[src/rtl/uart_cfg_pkg.sv]
// Shared types and constants for the UART configuration register file.
package uart_cfg_pkg;

    typedef enum logic [1:0] {
        ST_IDLE = 2'd0,
        ST_DATA = 2'd1,
        ST_CSUM = 2'd2,
        ST_RESP = 2'd3
    } state_t;

    localparam logic       OP_WRITE = 1'b0;
    localparam logic       OP_READ  = 1'b1;
    localparam logic [7:0] ACK      = 8'h06;
    localparam logic [7:0] NAK      = 8'h15;
    localparam int         ADDR_W   = 7;

endpackage

[src/rtl/uart_cfg_timeout.sv]
// Inter-byte idle timer: down-counter reloaded on clr, held when disabled,
// pulses expired on the terminal count.
module uart_cfg_timeout #(
    parameter int TIMEOUT_CYCLES = 1024
) (
    input  logic clk,
    input  logic rst,
    input  logic en,
    input  logic clr,
    output logic expired
);

    localparam int            CW      = $clog2(TIMEOUT_CYCLES);
    localparam logic [CW-1:0] TC_LOAD = CW'(TIMEOUT_CYCLES - 1);

    logic [CW-1:0] cnt;

    assign expired = en && !clr && (cnt == '0);

    always_ff @(posedge clk) begin
        if (rst) begin
            cnt <= TC_LOAD;
        end else if (clr || expired) begin
            cnt <= TC_LOAD;
        end else if (en) begin
            cnt <= cnt - 1'b1;
        end
    end

endmodule

[src/rtl/uart_cfg_regfile.sv]
// Framed UART command decoder with checksum, holding NUM_REGS config registers
// and answering each frame with ACK/NAK or read-back data.
//
// state | meaning
// IDLE  | waiting for header byte
// DATA  | collecting write payload bytes, LSB first
// CSUM  | waiting for frame checksum byte
// RESP  | sending ACK/NAK or read data + checksum; rx back-pressured
module uart_cfg_regfile
    import uart_cfg_pkg::*;
#(
    parameter int NUM_REGS       = 4,
    parameter int REG_WIDTH      = 16,
    parameter int TIMEOUT_CYCLES = 1024
) (
    input  logic                          clk,
    input  logic                          rst,
    input  logic [7:0]                    rx_tdata,
    input  logic                          rx_tvalid,
    output logic                          rx_tready,
    output logic [7:0]                    tx_tdata,
    output logic                          tx_tvalid,
    input  logic                          tx_tready,
    output logic [NUM_REGS*REG_WIDTH-1:0] cfg_regs,
    output logic [NUM_REGS-1:0]           cfg_wr_stb,
    output logic [7:0]                    err_count
);

    localparam int              NB         = REG_WIDTH / 8;
    localparam logic [2:0]      NB_L       = 3'(NB);
    localparam logic [2:0]      NB_M1      = 3'(NB - 1);
    localparam logic [ADDR_W:0] NUM_REGS_L = (ADDR_W + 1)'(NUM_REGS);

    state_t                state, state_next;
    logic                  hdr_op;
    logic [ADDR_W-1:0]     hdr_addr;
    logic [2:0]            byte_cnt;
    logic [REG_WIDTH-1:0]  data_buf;
    logic [7:0]            csum_acc;
    logic [REG_WIDTH-1:0]  regs [NUM_REGS];
    logic [REG_WIDTH-1:0]  rd_word;
    logic [7:0]            rd_csum;
    logic [REG_WIDTH-1:0]  tx_shift;
    logic [7:0]            tx_csum;
    logic [2:0]            tx_left;
    logic                  rx_hs, tx_hs, csum_hs, frame_ok, err_evt, expired, tmo_en;

    assign rx_tready = !rst && (state != ST_RESP);
    assign rx_hs     = rx_tvalid && rx_tready;
    assign tx_hs     = tx_tvalid && tx_tready;
    assign csum_hs   = (state == ST_CSUM) && rx_hs;
    assign frame_ok  = ({1'b0, hdr_addr} < NUM_REGS_L) && ((csum_acc ^ rx_tdata) == 8'h00);
    assign err_evt   = (csum_hs && !frame_ok) || expired;
    assign tmo_en    = (state == ST_DATA) || (state == ST_CSUM);

    uart_cfg_timeout #(.TIMEOUT_CYCLES(TIMEOUT_CYCLES)) u_timeout (
        .clk     (clk),
        .rst     (rst),
        .en      (tmo_en),
        .clr     (rx_hs),
        .expired (expired)
    );

    for (genvar g = 0; g < NUM_REGS; g++) begin : g_flat
        assign cfg_regs[g*REG_WIDTH +: REG_WIDTH] = regs[g];
    end

    always_comb begin
        rd_word = '0;
        for (int i = 0; i < NUM_REGS; i++) begin
            if (hdr_addr == ADDR_W'(i)) rd_word = regs[i];
        end
        rd_csum = 8'h00;
        for (int i = 0; i < NB; i++) rd_csum = rd_csum ^ rd_word[i*8 +: 8];
    end

    always_comb begin
        state_next = state;
        case (state)
            ST_IDLE: if (rx_hs) state_next = rx_tdata[7] ? ST_CSUM : ST_DATA;
            ST_DATA: begin
                if (expired) state_next = ST_IDLE;
                else if (rx_hs && byte_cnt == NB_M1) state_next = ST_CSUM;
            end
            ST_CSUM: begin
                if (expired) state_next = ST_IDLE;
                else if (rx_hs) state_next = ST_RESP;
            end
            ST_RESP: if (tx_hs && tx_left == 3'd0) state_next = ST_IDLE;
            default: state_next = ST_IDLE;
        endcase
    end

    always_ff @(posedge clk) begin
        if (rst) state <= ST_IDLE;
        else     state <= state_next;
    end

    always_ff @(posedge clk) begin
        if (rst) begin
            hdr_op     <= OP_WRITE;
            hdr_addr   <= '0;
            byte_cnt   <= '0;
            data_buf   <= '0;
            csum_acc   <= '0;
            tx_shift   <= '0;
            tx_csum    <= '0;
            tx_left    <= '0;
            tx_tdata   <= '0;
            tx_tvalid  <= 1'b0;
            cfg_wr_stb <= '0;
            err_count  <= '0;
            for (int i = 0; i < NUM_REGS; i++) regs[i] <= '0;
        end else begin
            cfg_wr_stb <= '0;
            if (rx_hs) begin
                case (state)
                    ST_IDLE: begin
                        hdr_op   <= rx_tdata[7];
                        hdr_addr <= rx_tdata[ADDR_W-1:0];
                        csum_acc <= rx_tdata;
                        byte_cnt <= '0;
                    end
                    ST_DATA: begin
                        data_buf <= (data_buf >> 8) | (REG_WIDTH'(rx_tdata) << (REG_WIDTH - 8));
                        csum_acc <= csum_acc ^ rx_tdata;
                        byte_cnt <= byte_cnt + 1'b1;
                    end
                    default: ;
                endcase
            end
            if (csum_hs) begin
                tx_tvalid <= 1'b1;
                tx_left   <= '0;
                if (!frame_ok) begin
                    tx_tdata <= NAK;
                end else if (hdr_op == OP_WRITE) begin
                    for (int i = 0; i < NUM_REGS; i++) begin
                        if (hdr_addr == ADDR_W'(i)) begin
                            regs[i]       <= data_buf;
                            cfg_wr_stb[i] <= 1'b1;
                        end
                    end
                    tx_tdata <= ACK;
                end else begin
                    tx_tdata <= rd_word[7:0];
                    tx_shift <= rd_word >> 8;
                    tx_csum  <= rd_csum;
                    tx_left  <= NB_L;
                end
            end else if (tx_hs) begin
                if (tx_left == 3'd0) begin
                    tx_tvalid <= 1'b0;
                end else begin
                    // Last step of a read response sends the folded checksum.
                    if (tx_left == 3'd1) begin
                        tx_tdata <= tx_csum;
                    end else begin
                        tx_tdata <= tx_shift[7:0];
                        tx_shift <= tx_shift >> 8;
                    end
                    tx_left <= tx_left - 1'b1;
                end
            end
            if (err_evt && err_count != 8'hFF) err_count <= err_count + 1'b1;
        end
    end

endmodule

[config.mk]
export PLATFORM = asap7
export DESIGN_NAME = uart_cfg_regfile
export DESIGN_NICKNAME = d
export VERILOG_FILES = /design/src/rtl/uart_cfg_pkg.sv /design/src/rtl/uart_cfg_timeout.sv /design/src/rtl/uart_cfg_regfile.sv
export SDC_FILE = /design/constraint.sdc
export NUM_CORES = 1
export LEC_CHECK = 0
export BUFFER_PORTS_ARGS = -buffer_cell BUFx4_ASAP7_75t_R
export CORE_ASPECT_RATIO = 0.9
export CORE_MARGIN = 3
export CORE_UTILIZATION = 55
export CORNER = TC
export DETAILED_ROUTE_END_ITERATION = 6
export PLACE_DENSITY = 0.77
export SLEW_MARGIN = 40
export SYNTH_ARGS = -nofsm -noshare
export SYNTH_HDL_FRONTEND = slang
export SYNTH_SLANG_ARGS = --single-unit
[constraint.sdc]
# times in ps, capacitances in fF
create_clock -name clk -period 390 [get_ports clk]
set_clock_uncertainty 15 [all_clocks]
set_input_delay 19.5 -clock clk [delete_from_list [all_inputs] [get_ports clk]]
set_output_delay 19.5 -clock clk [all_outputs]
set_load 0.5 [all_outputs]
### Word-level counts from Yosys, hierarchy flattened

Memory sizes are Yosys's and may differ from the RTL's.
Index checks and enable logic that the tools add are counted.

| word-level totals | value |
|---|---|
| bits in writable memories | 64 |
| flip-flop bits (word level) | 95 |
| input bits | 12 |
| memories | 1 |
| output and inout port bits | 86 |
| logic and storage cells | 146 |

| cells by class | value |
|---|---|
| bitwise gates (word level) | 9 |
| reduce and logical (&&, ||, !) cells | 35 |
| order comparisons | 1 |
| eq/ne operators | 18 |
| add/subtract/negate cells | 4 |
| muxes and demuxes | 64 |

Memory list:

| memory | words | width | read ports | clocked after Yosys merged registers in | wr ports | line | RTL |
|---|---|---|---|---|---|---|---|
| regs | 4 | 16 | 4 | 0 | 4 | uart_cfg_regfile.sv:40 | `logic [REG_WIDTH-1:0] regs [NUM_REGS];` |

Operators with widths:

| kind | count |
|---|---|
| 16-bit 2-to-1 mux | 14 |
| 8-bit 2-to-1 mux | 6 |
| 1-bit 2-to-1 mux | 29 |
| 2-bit 2-to-1 mux | 9 |
| 8-bit by 16-bit OR with 16-bit output | 1 |
| 8-bit case mux with 2 select lines | 1 |
| 8-bit XOR | 2 |
| 7-bit by 2-bit == test with 1-bit output, second input constant | 2 |
| 2-bit inequality test, second input constant | 6 |
| 1-bit logical AND | 11 |
| 10-bit logical NOT | 1 |
| 2-bit AND reduction | 5 |
| 10-bit by 1-bit subtractor with 10-bit output, second input constant | 1 |
| 3-bit 2-to-1 mux | 3 |
| 8-bit by 1-bit adder with 8-bit output, second input constant | 1 |
| 8-bit logical NOT | 1 |
| 8-bit inequality test, second input constant | 1 |
| 2-bit case mux with 4 select lines | 1 |
| 7-bit by 1-bit == test with 1-bit output, second input constant | 1 |
| 7-bit logical NOT | 1 |
| 7-bit by 3-bit less-than comparator with 1-bit output, second input constant | 1 |
| 3-bit by 1-bit == test with 1-bit output, second input constant | 2 |
| 3-bit case mux with 2 select lines | 1 |
| 2-bit nonzero test | 3 |
| other kinds (18) | 27 |

### Logic depth before layout (Yosys ltp)

Gate-level depths: netlist of the first run.

| depth | value |
|---|---|
| depth in word-level cells | 8 |
| mapped depth | 11 |
| depth with buffers taken out | 8 |

### Cells and area by module

From an unflattened synthesis of the first run, not the netlist that was laid out.

| unflattened totals | value |
|---|---|
| cell total of the unflattened synthesis | 872 |
| area, all modules | 111.887 sq um |

Modules (own cells, without submodules):

| module | cells an instance | times used | area each (sq um) | seq. area each (sq um) |
|---|---|---|---|---|
| uart_cfg_regfile | 813 | 1 | 103.474 | 41.116 |
| uart_cfg_timeout | 59 | 1 | 8.413 | 2.916 |

### Least setup slack after synthesis of the first run

Ideal clock, no wire load.

| timing | value |
|---|---|
| path type | reg2reg |
| start point | register state[0] |
| end point | register err_count[7] |
| arrival | 311.0 ps |
| required time | 353.4 ps |
| setup slack | 42.4 ps |
| clock period less this slack | 347.6 ps |
| setup time | 21.6 ps |
| buffers on the path | 2 |
| stages on the path, launching flop included | 9 |
| cells stage by stage | DFFHQNx1 -> XOR2x2 -> AND5x1 -> AND3x1 -> BUFx3 -> AOI21x1 -> BUFx3 -> OR3x1 -> AOI21x1 |

| on the way | value |
|---|---|
| longest elaborated chain between the ends | 8 |
| elaborated cells on any way between the ends | 13 |
| those cells by class | 3 x eq/ne; 10 x reduce/logical |

RTL lines:

| what | line | RTL |
|---|---|---|
| from (decl) | uart_cfg_regfile.sv:34 | `state_t state, state_next;` |
| from (signal assigned) | uart_cfg_regfile.sv:96 | `else state <= state_next;` |
| 2-bit inequality test | uart_cfg_regfile.sv:48 | `assign rx_tready = !rst && (state != ST_RESP);` |
| 1-bit logical AND | uart_cfg_regfile.sv:48 |  |
| 1-bit logical AND | uart_cfg_regfile.sv:49 | `assign rx_hs = rx_tvalid && rx_tready;` |
| 1-bit logical NOT | uart_cfg_timeout.sv:18 | `assign expired = en && !clr && (cnt == '0);` |
| 1-bit logical AND (2 in a row) | uart_cfg_timeout.sv:18 |  |
| 1-bit logical OR * | uart_cfg_regfile.sv:53 | `assign err_evt = (csum_hs && !frame_ok) \|\| expired;` |
| 1-bit logical AND * | uart_cfg_regfile.sv:165 | `if (err_evt && err_count != 8'hFF) err_count <= err_count + 1'b1;` |
| to (signal assigned) | uart_cfg_regfile.sv:165 |  |
| to (decl) | uart_cfg_regfile.sv:26 | `output logic [7:0] err_count` |

Mark *: on every way between the ends. The rest lies on a longest branch, timed or not.
A chain may end at the register's enable or synchronous reset.

==> impl_summary.md, run 1 <==
Final layout
0 antenna diodes ended up in the layout. The area used by multi-input combinational logic is 54.9 µm². The non-filler instance count after layout is 1,060.

With fillers left out, the area of the finished cells amounts to 128 µm². The total of fill cells in the finished design is 989. Of the cells placed in the final design, the portion with a size suffix greater than 1 is 38.3%. The combined flip-flop and latch cell area is 44.0 µm². The area added between synthesis and finish is 16.3%. The number of nets in the final layout is 963.

Critical path
The slowest library cell on the worst path is DFFHQNx1_ASAP7_75t_R. The depth of the worst register-to-register path is 8. The type of element launching the critical path is a register. Data on the critical path is required at its endpoint by 454 ps. Of all nets on the critical path, the largest fanout is 17. In this run the critical register-to-register path is captured at regs[3][14]$_SDFFCE_PN0P_. The critical path goes through AND5x2 -> AND3x4 -> AND4x2 -> AND2x4 -> NAND2x2 -> INVx4 -> OR3x2 -> OAI21x1. The worst setup path is captured at a register. The setup check on the worst reg-to-reg path leaves a slack of 33 ps. For the worst setup path, the data arrival time is 421 ps. The critical path's largest stage delay is 63 ps. The kind of critical path is register to register. The startpoint of the worst register-to-register path is hdr_addr[5]$_SDFFE_PP0P_.

Power
The standby leakage power is 135 nW. The total power density per cell area is 8690 nW/µm². The worst-case IR drop observed on VDD is 4.21 mV.

Floorplan
The floorplan step defined a core boundary enclosing 192 µm². Row generation in the floorplan step produced 48 rows. The starting density of the core is 57.0%. The height of the chip is 19.4 µm. The die area is 405 µm².

The number of top-level pins is 98. The floorplan step set the die width to 20.9 µm.

Route
The count of TritonRoute iterations in the first routing pass is 4. The per-cell via count in the routed design is 7.66. The iteration-0 DRC count of the detailed router is 167.

The number of nets with antenna violations after routing is 0. The total length of routed wires is 2.64 mm. The residual DRC count is 0. Dividing the detail-routed wire length by the instance count gives 2.49 µm. The routed layout has 8,116 vias.

Synth
Synthesis instantiated 42 different standard cells from the library. In this run the mean area of a mapped cell was 0.129 µm². The xor-xnor portion of the synthesized cell area is 3.51%. The simple-gate share of the synthesized area is 21.5%. The post-synthesis sequential element count is 151.

The cell area after technology mapping is 110 µm². The share of synthesized cell area in full adder, half adder and majority cells is 0%. For this run, the number of Yosys warnings is 1. The number of nets in the synthesized netlist is 865. The sequential fraction of the synthesis area is 40.1%. The dominant combinational cell family by area after synthesis is compound AO/OA/AOI/OAI gates.

Ranked by total cell area, the synthesized netlist is headed by DFFHQNx1_ASAP7_75t_R, OAI21x1_ASAP7_75t_R, NAND2x1_ASAP7_75t_R. After synthesis, the share of flip-flops with an asynchronous set or reset is 0%. The synthesized netlist devotes 25.1% of its cell area to compound gates.

Synthesis handed over a netlist of 853 instances. The main flop type after synthesis is DFFHQNx1_ASAP7_75t_R. The synthesized design devotes to its leading area cell type 40.1% of total area. The most frequently used cell type in the post-synthesis netlist is DFFHQNx1_ASAP7_75t_R. The largest area contributor in the netlist is DFFHQNx1_ASAP7_75t_R.

Ranked by instance count, the synthesized netlist is headed by DFFHQNx1_ASAP7_75t_R, INVx1_ASAP7_75t_R, OAI21x1_ASAP7_75t_R, NAND2x1_ASAP7_75t_R, OR3x1_ASAP7_75t_R.

Clock network
Clock-pin slew was measured on the worst setup and hold paths at 17 ps. The setup fix buffers added after clock tree synthesis is 0. The clock tree synthesis step divided the H-tree into 4 levels. The number of buffers on the longest clock path is 2.

In this run the clock root is driven by a BUFx4_ASAP7_75t_R. The count of clock tree sinks is 151. Hold repair after CTS inserted 25 buffers.

The total CTS buffers is 17. The CTS tree is done. For the worst-skew pair, the clock arrives at the later sink with an insertion delay of 89 ps. The number of gates resized after CTS is 0.

Global routing
The remaining global-route overflow is 0. The number of global-route vias before repair is 7,370. The pin count of the biggest net entering global routing is 89.

The first global-routing pass estimated 4.05 mm of wire. Global routing used 7.73% of the available tracks.

Timing
The post-route minimum period is 357 ps. Hold timing on the final database bottoms out at a slack of -5.02 ps. Setup repair after global routing left no endpoint under its margin. Measured against its own limit, the worst slew margin works out to 34.7%. The highest clock rate is 2800 MHz. For the pin with the worst max-slew slack, the measured transition is 209 ps. The final critical path takes up 91.5% of the cycle. The number of pins with negative max-slew slack in the final report is 0. The number of endpoints with negative hold slack in the final report is 1.

The count of final setup violators is 0. In the final timing run, aggregate negative setup slack is 0 ps.

Placement
The wire-length estimate of the detail-placed layout is 1.92 mm. The count of buffers added on input and output ports is 97. The routability congestion estimate is 0.547.

The cell count after placement is 1,000. The placed instances occupy a cell area of 119 µm².

Outcome
The run finished, with violations left. The final reports fail on negative hold slack.

Job
The tool flagged a number of max-cap violations equal to 0.

Min path
The path with the worst hold slack has its endpoint at err_count[7]$_SDFFE_PP0P_. The worst hold path was traced through 4 stages. The startpoint of the worst hold path is rst. The type of the worst min-delay path is input pin to register.
==> layout by cell type, fill, tap and decap left out, drive strengths merged, types with 4 or more instances in the layout <==
cell / netlist / routed
AND2: 23 / 23
AND3: 21 / 21
OA21: 46 / 46
AOI21: 8 / 8
NAND2: 72 / 72
OA211: 49 / 49
AO32: 5 / 5
XOR2: 13 / 13
AND4: 7 / 7
NOR2: 32 / 32
OR4: 6 / 6
OR3: 77 / 77
DFFHQN: 151 / 151
BUF: 66 / 169
INV: 119 / 126
OR2: 11 / 11
AND5: 4 / 4
XNOR2: 11 / 11
AO222: 8 / 8
OA22: 10 / 10
OAI21: 75 / 75
AO21: 25 / 25
==> cell families after synthesis <==
logic type	count (synthesis)
AOI/OAI and AO/OA	237
xor gates and xnor gates	24
buffers and inverters	185
DFF	151
and+or+nand+nor	256
==> metrics by stage <==
step / power (mW) / util (%) / worst slack (ps)
2_1_floorplan: 0.577 / - / 42.4
3_3_place_gp: 0.590 / 61.7 / 44.9
3_5_place_dp: 0.592 / 61.7 / 40.5
4_1_cts: 1.11 / 66.2 / 37.6
5_1_grt: 1.13 / 66.3 / 26.2
6_report: 1.11 / 66.3 / 33.1
==> worst max-delay path: cells and delay by family (launching register included) <==
family / cells / cell delay (ps)
DFF: 1 / 63
buffers and inverters: 1 / 33
and+or+nand+nor: 6 / 222
AOI/OAI and AO/OA: 1 / 11
==> final cells by class <==
| class | count | area share, % |
|---|---|---|
| clock buffers | 24 | 4.57 |
| clock inverters | 8 | 0.743 |
| inverters | 119 | 4.20 |
| multi-input cells | 517 | 43.0 |
| flip-flops and latches | 151 | 34.5 |
| well taps | 96 | 2.19 |
| repair buffers | 145 | 10.8 |
==> worst max-delay path by stage <==
stage                                         from                             to  slack [ps]  cells past startpoint
after CTS                 hdr_addr[5]$_SDFFE_PP0P_       regs[3][1]$_SDFFCE_PN0P_          38                      8
after floorplan              state[0]$_SDFFE_PP0P_      err_count[7]$_SDFFE_PP0P_          42                      8
after detailed placement     state[0]$_SDFFE_PP0P_  u_timeout.cnt[1]$_SDFFE_PP1P_          41                      6
after global routing      hdr_addr[5]$_SDFFE_PP0P_      regs[3][13]$_SDFFCE_PN0P_          26                      8
after global placement       state[0]$_SDFFE_PP0P_  u_timeout.cnt[4]$_SDFFE_PP1P_          45                      6
final                     hdr_addr[5]$_SDFFE_PP0P_      regs[3][14]$_SDFFCE_PN0P_          33                      8
==> per-layer routing <==
layer	routed length [µm]	share of wire [%]	vias up	track usage, %
M7	0	0	-	0
M6	0	0	0	0
M5	49	1.9	0	1.27
M4	375	14	69	3.54
M3	1280	48	602	15.2
M2	941	36	4379	17.5
M1	-	-	3066	-
==> where the power goes <==
part / switching (mW) / total (mW) / leakage (nW) / internal, mW
Clock: 0.198 / 0.528 / 9.87 / 0.331
Sequential: 0.0134 / 0.485 / 33.1 / 0.471
Combinational: 0.0500 / 0.0963 / 92.2 / 0.0463
==> sequential cells by signal, indices dropped and copies added, names as in the netlist <==
name           count
regs              64
data_buf          16
u_timeout.cnt     10
csum_acc           8
err_count          8
tx_csum            8
tx_shift           8
tx_tdata           8
hdr_addr           7
cfg_wr_stb         4
byte_cnt           3
tx_left            3
state              2
hdr_op             1
tx_tvalid          1
Note: power is estimated with default switching activity, not from simulation.
==> inputs of run 2 (changes only) <==
--- a/config.mk
+++ b/config.mk
@@ -13,3 +13,5 @@
 export DETAILED_ROUTE_END_ITERATION = 6
+export MAX_ROUTING_LAYER = M5
 export PLACE_DENSITY = 0.77
+export RECOVER_POWER = 100
 export SLEW_MARGIN = 40
--- a/constraint.sdc
+++ b/constraint.sdc
@@ -5,2 +5,2 @@
 set_output_delay 19.5 -clock clk [all_outputs]
-set_load 0.5 [all_outputs]
+set_load 1 [all_outputs]
==> run 2 against run 1 <==
- the flow now finishes without violations
- fmax decreased by 2.4%
- register-to-register slack worse by 9 ps
- sequential share of layout area is essentially flat
- setup slack worse by 8.9 ps
- die area unchanged
- sequential power barely moved
- largest power group unchanged
==> impl_summary.md, run 2 (same netlist as run 1, synthesis figures left out) <==
Critical path
The critical path's largest stage delay is 63 ps. The largest fanout on the critical path is 13. For the worst setup path, the data arrival time is 417 ps. The type of element launching the critical path is a register. The worst path required time is 441 ps. The kind of critical path is register to register. The slowest library cell on the worst path is DFFHQNx1_ASAP7_75t_R. Traced cell by cell, the critical path runs through AND5x2 -> AND3x1 -> AND4x2 -> AND2x4 -> NAND2x2 -> BUFx2 -> OAI21x1.

The worst setup path is captured at a register.

Power
The worst-case IR drop observed on VDD is 4.23 mV. Cell internal power was estimated by the tool at 0.873 mW. In this run the power density over the cells is 8800 nW/µm². The sequential share of power is 43.3%. The net switching share of the total power is 22.3%. The switching power of the nets is 0.250 mW.

The combinational share of power is 8.6%. The clock share of power is 48.2%. The analysis attributes to cell leakage a power of 135 nW. The total power after layout is 1.12 mW.

Floorplan
The floorplan row count is 48. The die area is 405 µm². The area of the core region is 192 µm².

The height of the chip is 19.4 µm. The number of top-level pins is 98. In this run the horizontal extent of the chip is 20.9 µm. For this configuration, the core starts out at a cell density of 57.0%.

Final layout
The register with the most flip-flops in the layout has 64 of them. From synthesis to final layout, the design area changed by 16.3%. The non-filler instance count after layout is 1,064. In the final layout, flip-flops and latches occupy 44.0 µm². The most common cell after layout, fill and taps aside is DFFHQNx1_ASAP7_75t_R. The repair_antennas step left the layout with diodes totalling 0.

The finished cells cover 128 µm². Leaving out fill and tap cells, the most frequent cells in the layout are DFFHQNx1_ASAP7_75t_R, INVx1_ASAP7_75t_R, BUFx4_ASAP7_75t_R. More flip-flops sit in one register than any other, and that register is regs. The total of fill cells in the finished design is 948. Measured on the finished design, the core utilization comes to 66.3%. The layout cell share with drive strength beyond 1 is 38.4%.

The number of nets in the final layout is 967. The area used by multi-input combinational logic is 54.8 µm². The largest registers in the layout are regs: 64 flops, data_buf: 16 flops, u_timeout.cnt: 10 flops.

Timing
At the pin with the least slew margin, the transition time is 151 ps. The clock period could shrink to 366 ps. The headroom to the max-slew limit is 52.7%. The highest clock rate is 2730 MHz. The worst path meets setup with 24.2 ps of slack.

Setup violations remaining at the end of the flow were counted as 0. The number of endpoints with negative hold slack in the final report is 0. The final cycle utilization of the critical path is 93.8%.

In the final timing run, aggregate negative setup slack is 0 ps. Final hold analysis gives a worst-case slack of 4.42 ps. The number of pins with negative max-slew slack in the final report was 0.

Setup repair after global routing left no endpoint under its margin.

Route
Before antenna repair, the detailed router went through 4 iterations. The M3 wirelength from detailed routing is 1.28 mm. The total number of vias is 8,051. The uppermost metal layer occupied by signal nets is M5. Dividing the detail-routed wire length by the instance count gives 2.49 µm. In the routed design, unresolved DRC markers number 0. The number of nets with antenna violations after routing is 0. The total length of routed wires is 2.65 mm.

The per-cell via count in the routed design is 7.57. The iteration-0 DRC count of the detailed router is 184. The amount of wire on M4 after detailed routing is 344 µm.

The wire length on M2 is 975 µm.

Placement
Detailed placement ended at an HPWL of 1.95 mm. The number of placed instances, taps included, is 1,001. The minimum setup slack after placement is 38.2 ps.

Once placement finished, the instance area stood at 119 µm². The count of buffers added on input and output ports is 97. The routability congestion estimate is 0.605.

Clock network
The total CTS buffers is 17. The clock tree root driver cell is BUFx4_ASAP7_75t_R. Counting every sink on the clock net gives 151. The H-tree depth is 4. Clock-pin slew was measured on the worst setup and hold paths at 15 ps. The number of buffers on the longest clock path is 2. TritonCTS built the clock tree.

After clock tree synthesis, the repair step resized 0 gates. The clock latency of the later-clocked register in the worst-skew pair is 85 ps.

Global routing
The wire length of the first global-routing pass is 4.04 mm. The number of global-route vias before repair is 7,375. Entering global routing, the biggest net connects 55 pins.

The remaining global-route overflow is 0. Global routing used 10.0% of the available tracks across all layers.

Min path
The type of the worst min-delay path is input pin to register.

Job
Across the run, the number of max-cap violations was 0.

Outcome
The run finished with clean final reports.
-- run 2: cell count changes in the layout (fill, tap and decap cells not counted), sizes merged --
cell / previous run / this run
INV: 126 / 123
CKINVDC: 1 / 0
BUF: 169 / 177
-- run 2: path summary, 6_finish.rpt --
check,startpoint,slack [ps],cells past startpoint,end
min reg2reg,tx_left[2]$_SDFFE_PP0P_,44,2,tx_left[2]$_SDFFE_PP0P_
max reg2reg,hdr_addr[5]$_SDFFE_PP0P_,24,7,regs[0][8]$_SDFFCE_PN0P_
min,rx_tdata[5],4,4,data_buf[13]$_SDFFE_PP0P_
max,hdr_addr[5]$_SDFFE_PP0P_,24,7,regs[0][8]$_SDFFCE_PN0P_
-- run 2: critical path, delay by kind of cell (launching register included) --
family / cells / cell delay [ps]
buffers and inverters: 1 / 52
AO/OA/AOI/OAI: 1 / 21
AND/OR/NAND/NOR: 5 / 192
flip-flops: 1 / 63
-- run 2: power by group through the flow --
stage / combinational, mW / clock [mW] / sequential [mW]
finish: 0.0962 / 0.541 / 0.486
global route: 0.100 / 0.557 / 0.486
CTS: 0.0963 / 0.542 / 0.486
detailed placement: 0.0915 / 0 / 0.501
global placement: 0.0900 / 0 / 0.500
floorplan: 0.0838 / 0 / 0.493
-- run 2: cell type report --
type,count,share of cell area (%)
clock inverter,4,0.251
tap,96,2.19
sequential,151,34.5
inverter,119,4.21
clock buffer,28,5.07
timing repair buffer,149,10.8
multi-input combinational,517,42.9
-- run 2: what timing repair did --
item                                   CTS  global route
hold buffers                            27             4
setup buffers                            0             0
endpoints found under the hold margin   31             6
-- run 2: routing by layer --
| layer | up-vias | global-route usage, % |
|---|---|---|
| M7 | - | - |
| M6 | 0 | - |
| M5 | 0 | 1.37 |
| M4 | 74 | 3.18 |
| M3 | 500 | 15.2 |
| M2 | 4403 | 17.7 |
| M1 | 3074 | - |
==> inputs of run 3 (changes only) <==
CTS_CLUSTER_DIAMETER = 30   (was unset)
clock period = 410 ps   (was 390 ps; I/O delays follow)
==> run 3 against run 2 <==
- sequential power is 4.9% lower
- via count up 0.46%
- cell count increased by 0.19%
- routed wire length decreased by 0.57%
- setup slack got worse by 7.6 ps
- critical path type unchanged
- largest power group unchanged
- clock power is 5.2% lower
- register-to-register slack got worse by 8 ps
==> impl_summary.md, run 3 (same netlist as run 1, synthesis figures left out) <==
Global routing
Across every metal layer, demand over resource in global routing totals 9.98%. Summed over all layers, the global routing overflow is 0. The pin count of the biggest net entering global routing is 58. The first global-routing pass estimated 4.02 mm of wire.

The number of global-route vias before repair was 7,228.

Final layout
From synthesis to final layout, the design area changed by 16.4%. The final standard cell area without fillers is 128 µm². The finished layout holds 1,066 standard cells, fillers aside. The count of inserted antenna diode cells is 0. The library cells used most frequently in the layout, excluding fill and tap cells, are DFFHQNx1_ASAP7_75t_R, INVx1_ASAP7_75t_R, BUFx4_ASAP7_75t_R. The number of nets in the final layout is 969. Leaving out fill and tap cells, the most frequent cell in the layout is DFFHQNx1_ASAP7_75t_R. The flip-flop count of the largest register, all copies and words added is 64. The total of fill cells in the finished design is 959.

Once layout is complete, the utilization of the core stands at 66.4%. Cells with a size suffix above 1 make up 38.4% of the layout. The register with the most flip-flops is regs. In the final layout, the registers with the most flip-flops are regs: 64 flops, data_buf: 16 flops, u_timeout.cnt: 10 flops.

Route
The per-cell via count in the routed design is 7.59. The mean routed wirelength per cell is 2.47 µm. The total length of routed wires is 2.64 mm. The count of TritonRoute iterations in the first routing pass is 4. The residual DRC count is 0.

The detailed router placed 8,088 vias in this run. The number of nets with antenna violations after routing is 0. The first routing iteration left 210 violations.

Floorplan
For this design the top-level I/O count stands at 98. The initial utilization of the core area, before any placement, comes to 57.0%. The floorplan row count is 48.

The die outline width is 20.9 µm. The height of the chip is 19.4 µm. The die covers 405 µm². The area of the core region is 192 µm².

Timing
The post-route minimum period is 393 ps. Timing would allow up to 2540 MHz. The worst path uses 95.9% of the clock period. Setup violations remaining at the end of the flow were counted as 0. The number of endpoints with negative hold slack in the final report was 0. The setup TNS after final layout is 0 ps.

The worst pin sits at a relative slew slack of 53.0%. Setup repair after global routing left no endpoint under its margin. The number of pins with negative max-slew slack in the final report is 0.

At the pin with the least slew margin, the transition time is 151 ps.

Critical path
STA classifies the critical path endpoint as a register. The type of element launching the critical path is a register. The endpoint arrival time on the critical path is 457 ps. The worst register-to-register path ends at regs[0][10]$_SDFFCE_PN0P_. Together, buffers and inverters on the worst path number 1. The worst path required time is 474 ps.

The top cell family by delay on the critical path is simple AND/OR/NAND/NOR gates. The worst register-to-register path begins at hdr_addr[6]$_SDFFE_PP0P_. The critical path's largest stage delay is 72 ps. The critical path goes through AND5x2 -> AND3x4 -> AND4x2 -> AND2x4 -> NAND2x1 -> INVx1 -> OR3x1 -> OAI21x1. The internal reg-to-reg setup slack is 17 ps. The kind of critical path is register to register. The slowest library cell on the worst path is DFFHQNx1_ASAP7_75t_R. The depth of the worst register-to-register path is 8.

In this run the worst path has a maximum fanout of 17.

Power
The design draws 1.07 mW. The maximum vdd ir drop is 3.51 mV. Power spread over the standard cell area amounts to 8350 nW/µm². The analysis attributes to cell leakage a power of 135 nW.

Job
The count of max-cap constraint violations is 0.

Min path
The terminating pin of the worst hold path is data_buf[9]$_SDFFE_PP0P_. The worst hold path depth is 4. The tightest min-delay check is of the input pin to register type. The startpoint identified for the worst hold timing path is rx_tdata[1].

Placement
At the end of routability-driven placement, the weighted congestion stood at 0.587. Summed over all nets, the half-perimeter wirelength after detailed placement is 1.92 mm. The placed instances occupy a cell area of 119 µm². In this run, placement finished with an instance count of 998. The number of buffer cells added on primary ports is 97.

Clock network
The count of clock tree sinks is 151. The total CTS buffers is 17. The clock-pin slew on the worst setup and hold paths is 17 ps. The CTS tree is done. At the later pin of the worst-skew pair, clock insertion delay measures 91 ps. The number of buffers on the longest clock path is 2. CTS placed an instance of BUFx4_ASAP7_75t_R at the clock tree root. The H-tree was split into 4 levels.

Outcome
The run finished with clean final reports.
run 3: cell types whose count changed in the layout (fill, tap and decap cells not counted), sizes merged:
cell  before  now
BUF      177  176
INV      123  126
run 3: routing by layer:
metal / wire, µm / GRT usage (%) / vias up
M5: 51 / 1.33 / 0
M7: 0 / - / -
M3: 1270 / 15.1 / 534
M2: 976 / 17.6 / 4397
M4: 337 / 3.20 / 79
M1: - / - / 3078
M6: 0 / - / 0
run 3: final cells by class:
cell class / instances / area [µm²] / area share, %
Clock buffer: 25 / 6.08 / 4.76
Clock inverter: 7 / 0.685 / 0.537
Inverter: 119 / 5.32 / 4.17
Multi-Input combinational cell: 517 / 54.8 / 42.9
Sequential cell: 151 / 44.0 / 34.5
Tap cell: 96 / 2.80 / 2.19
Timing Repair Buffer: 151 / 14.0 / 11.0
run 3: worst max path at each step:
| stage | from | to | slack [ps] | cells past startpoint |
|---|---|---|---|---|
| CTS | state[0]$_SDFFE_PP0P_ | err_count[7]$_SDFFE_PP0P_ | 10 | 7 |
| global placement | state[0]$_SDFFE_PP0P_ | err_count[7]$_SDFFE_PP0P_ | 30 | 6 |
| floorplan | state[0]$_SDFFE_PP0P_ | err_count[7]$_SDFFE_PP0P_ | 62 | 8 |
| global route | hdr_addr[6]$_SDFFE_PP0P_ | regs[0][12]$_SDFFCE_PN0P_ | 10 | 8 |
| detailed placement | state[0]$_SDFFE_PP0P_ | err_count[7]$_SDFFE_PP0P_ | 22 | 6 |
| finish | hdr_addr[6]$_SDFFE_PP0P_ | regs[0][10]$_SDFFCE_PN0P_ | 17 | 8 |
run 3: through the flow:
| step | setup slack [ps] | hold slack, ps |
|---|---|---|
| floorplan | 62.4 | 23.0 |
| global placement | 29.9 | 34.5 |
| detailed placement | 21.8 | 34.8 |
| CTS | 10.3 | 0.450 |
| global route | 9.66 | 0.00894 |
| finish | 16.6 | 3.03 |
run 3: what timing repair did:
action,4_1_cts,5_1_grt
endpoints found under the hold margin,31,4
setup buffers,0,3
endpoints found under the setup margin,0,1
hold buffers,30,3
resized for setup,0,0
run 3: report_power, final:
group          internal, mW  switching, mW
clock network         0.326          0.187
logic                0.0443         0.0473
registers             0.449         0.0132
total                 0.819          0.248
run 3: tightest hold or removal path: stages:
cell,delay (ps)
BUFx2_ASAP7_75t_R,15
BUFx4_ASAP7_75t_R,25
BUFx2_ASAP7_75t_R,23
OA211x2_ASAP7_75t_R,32
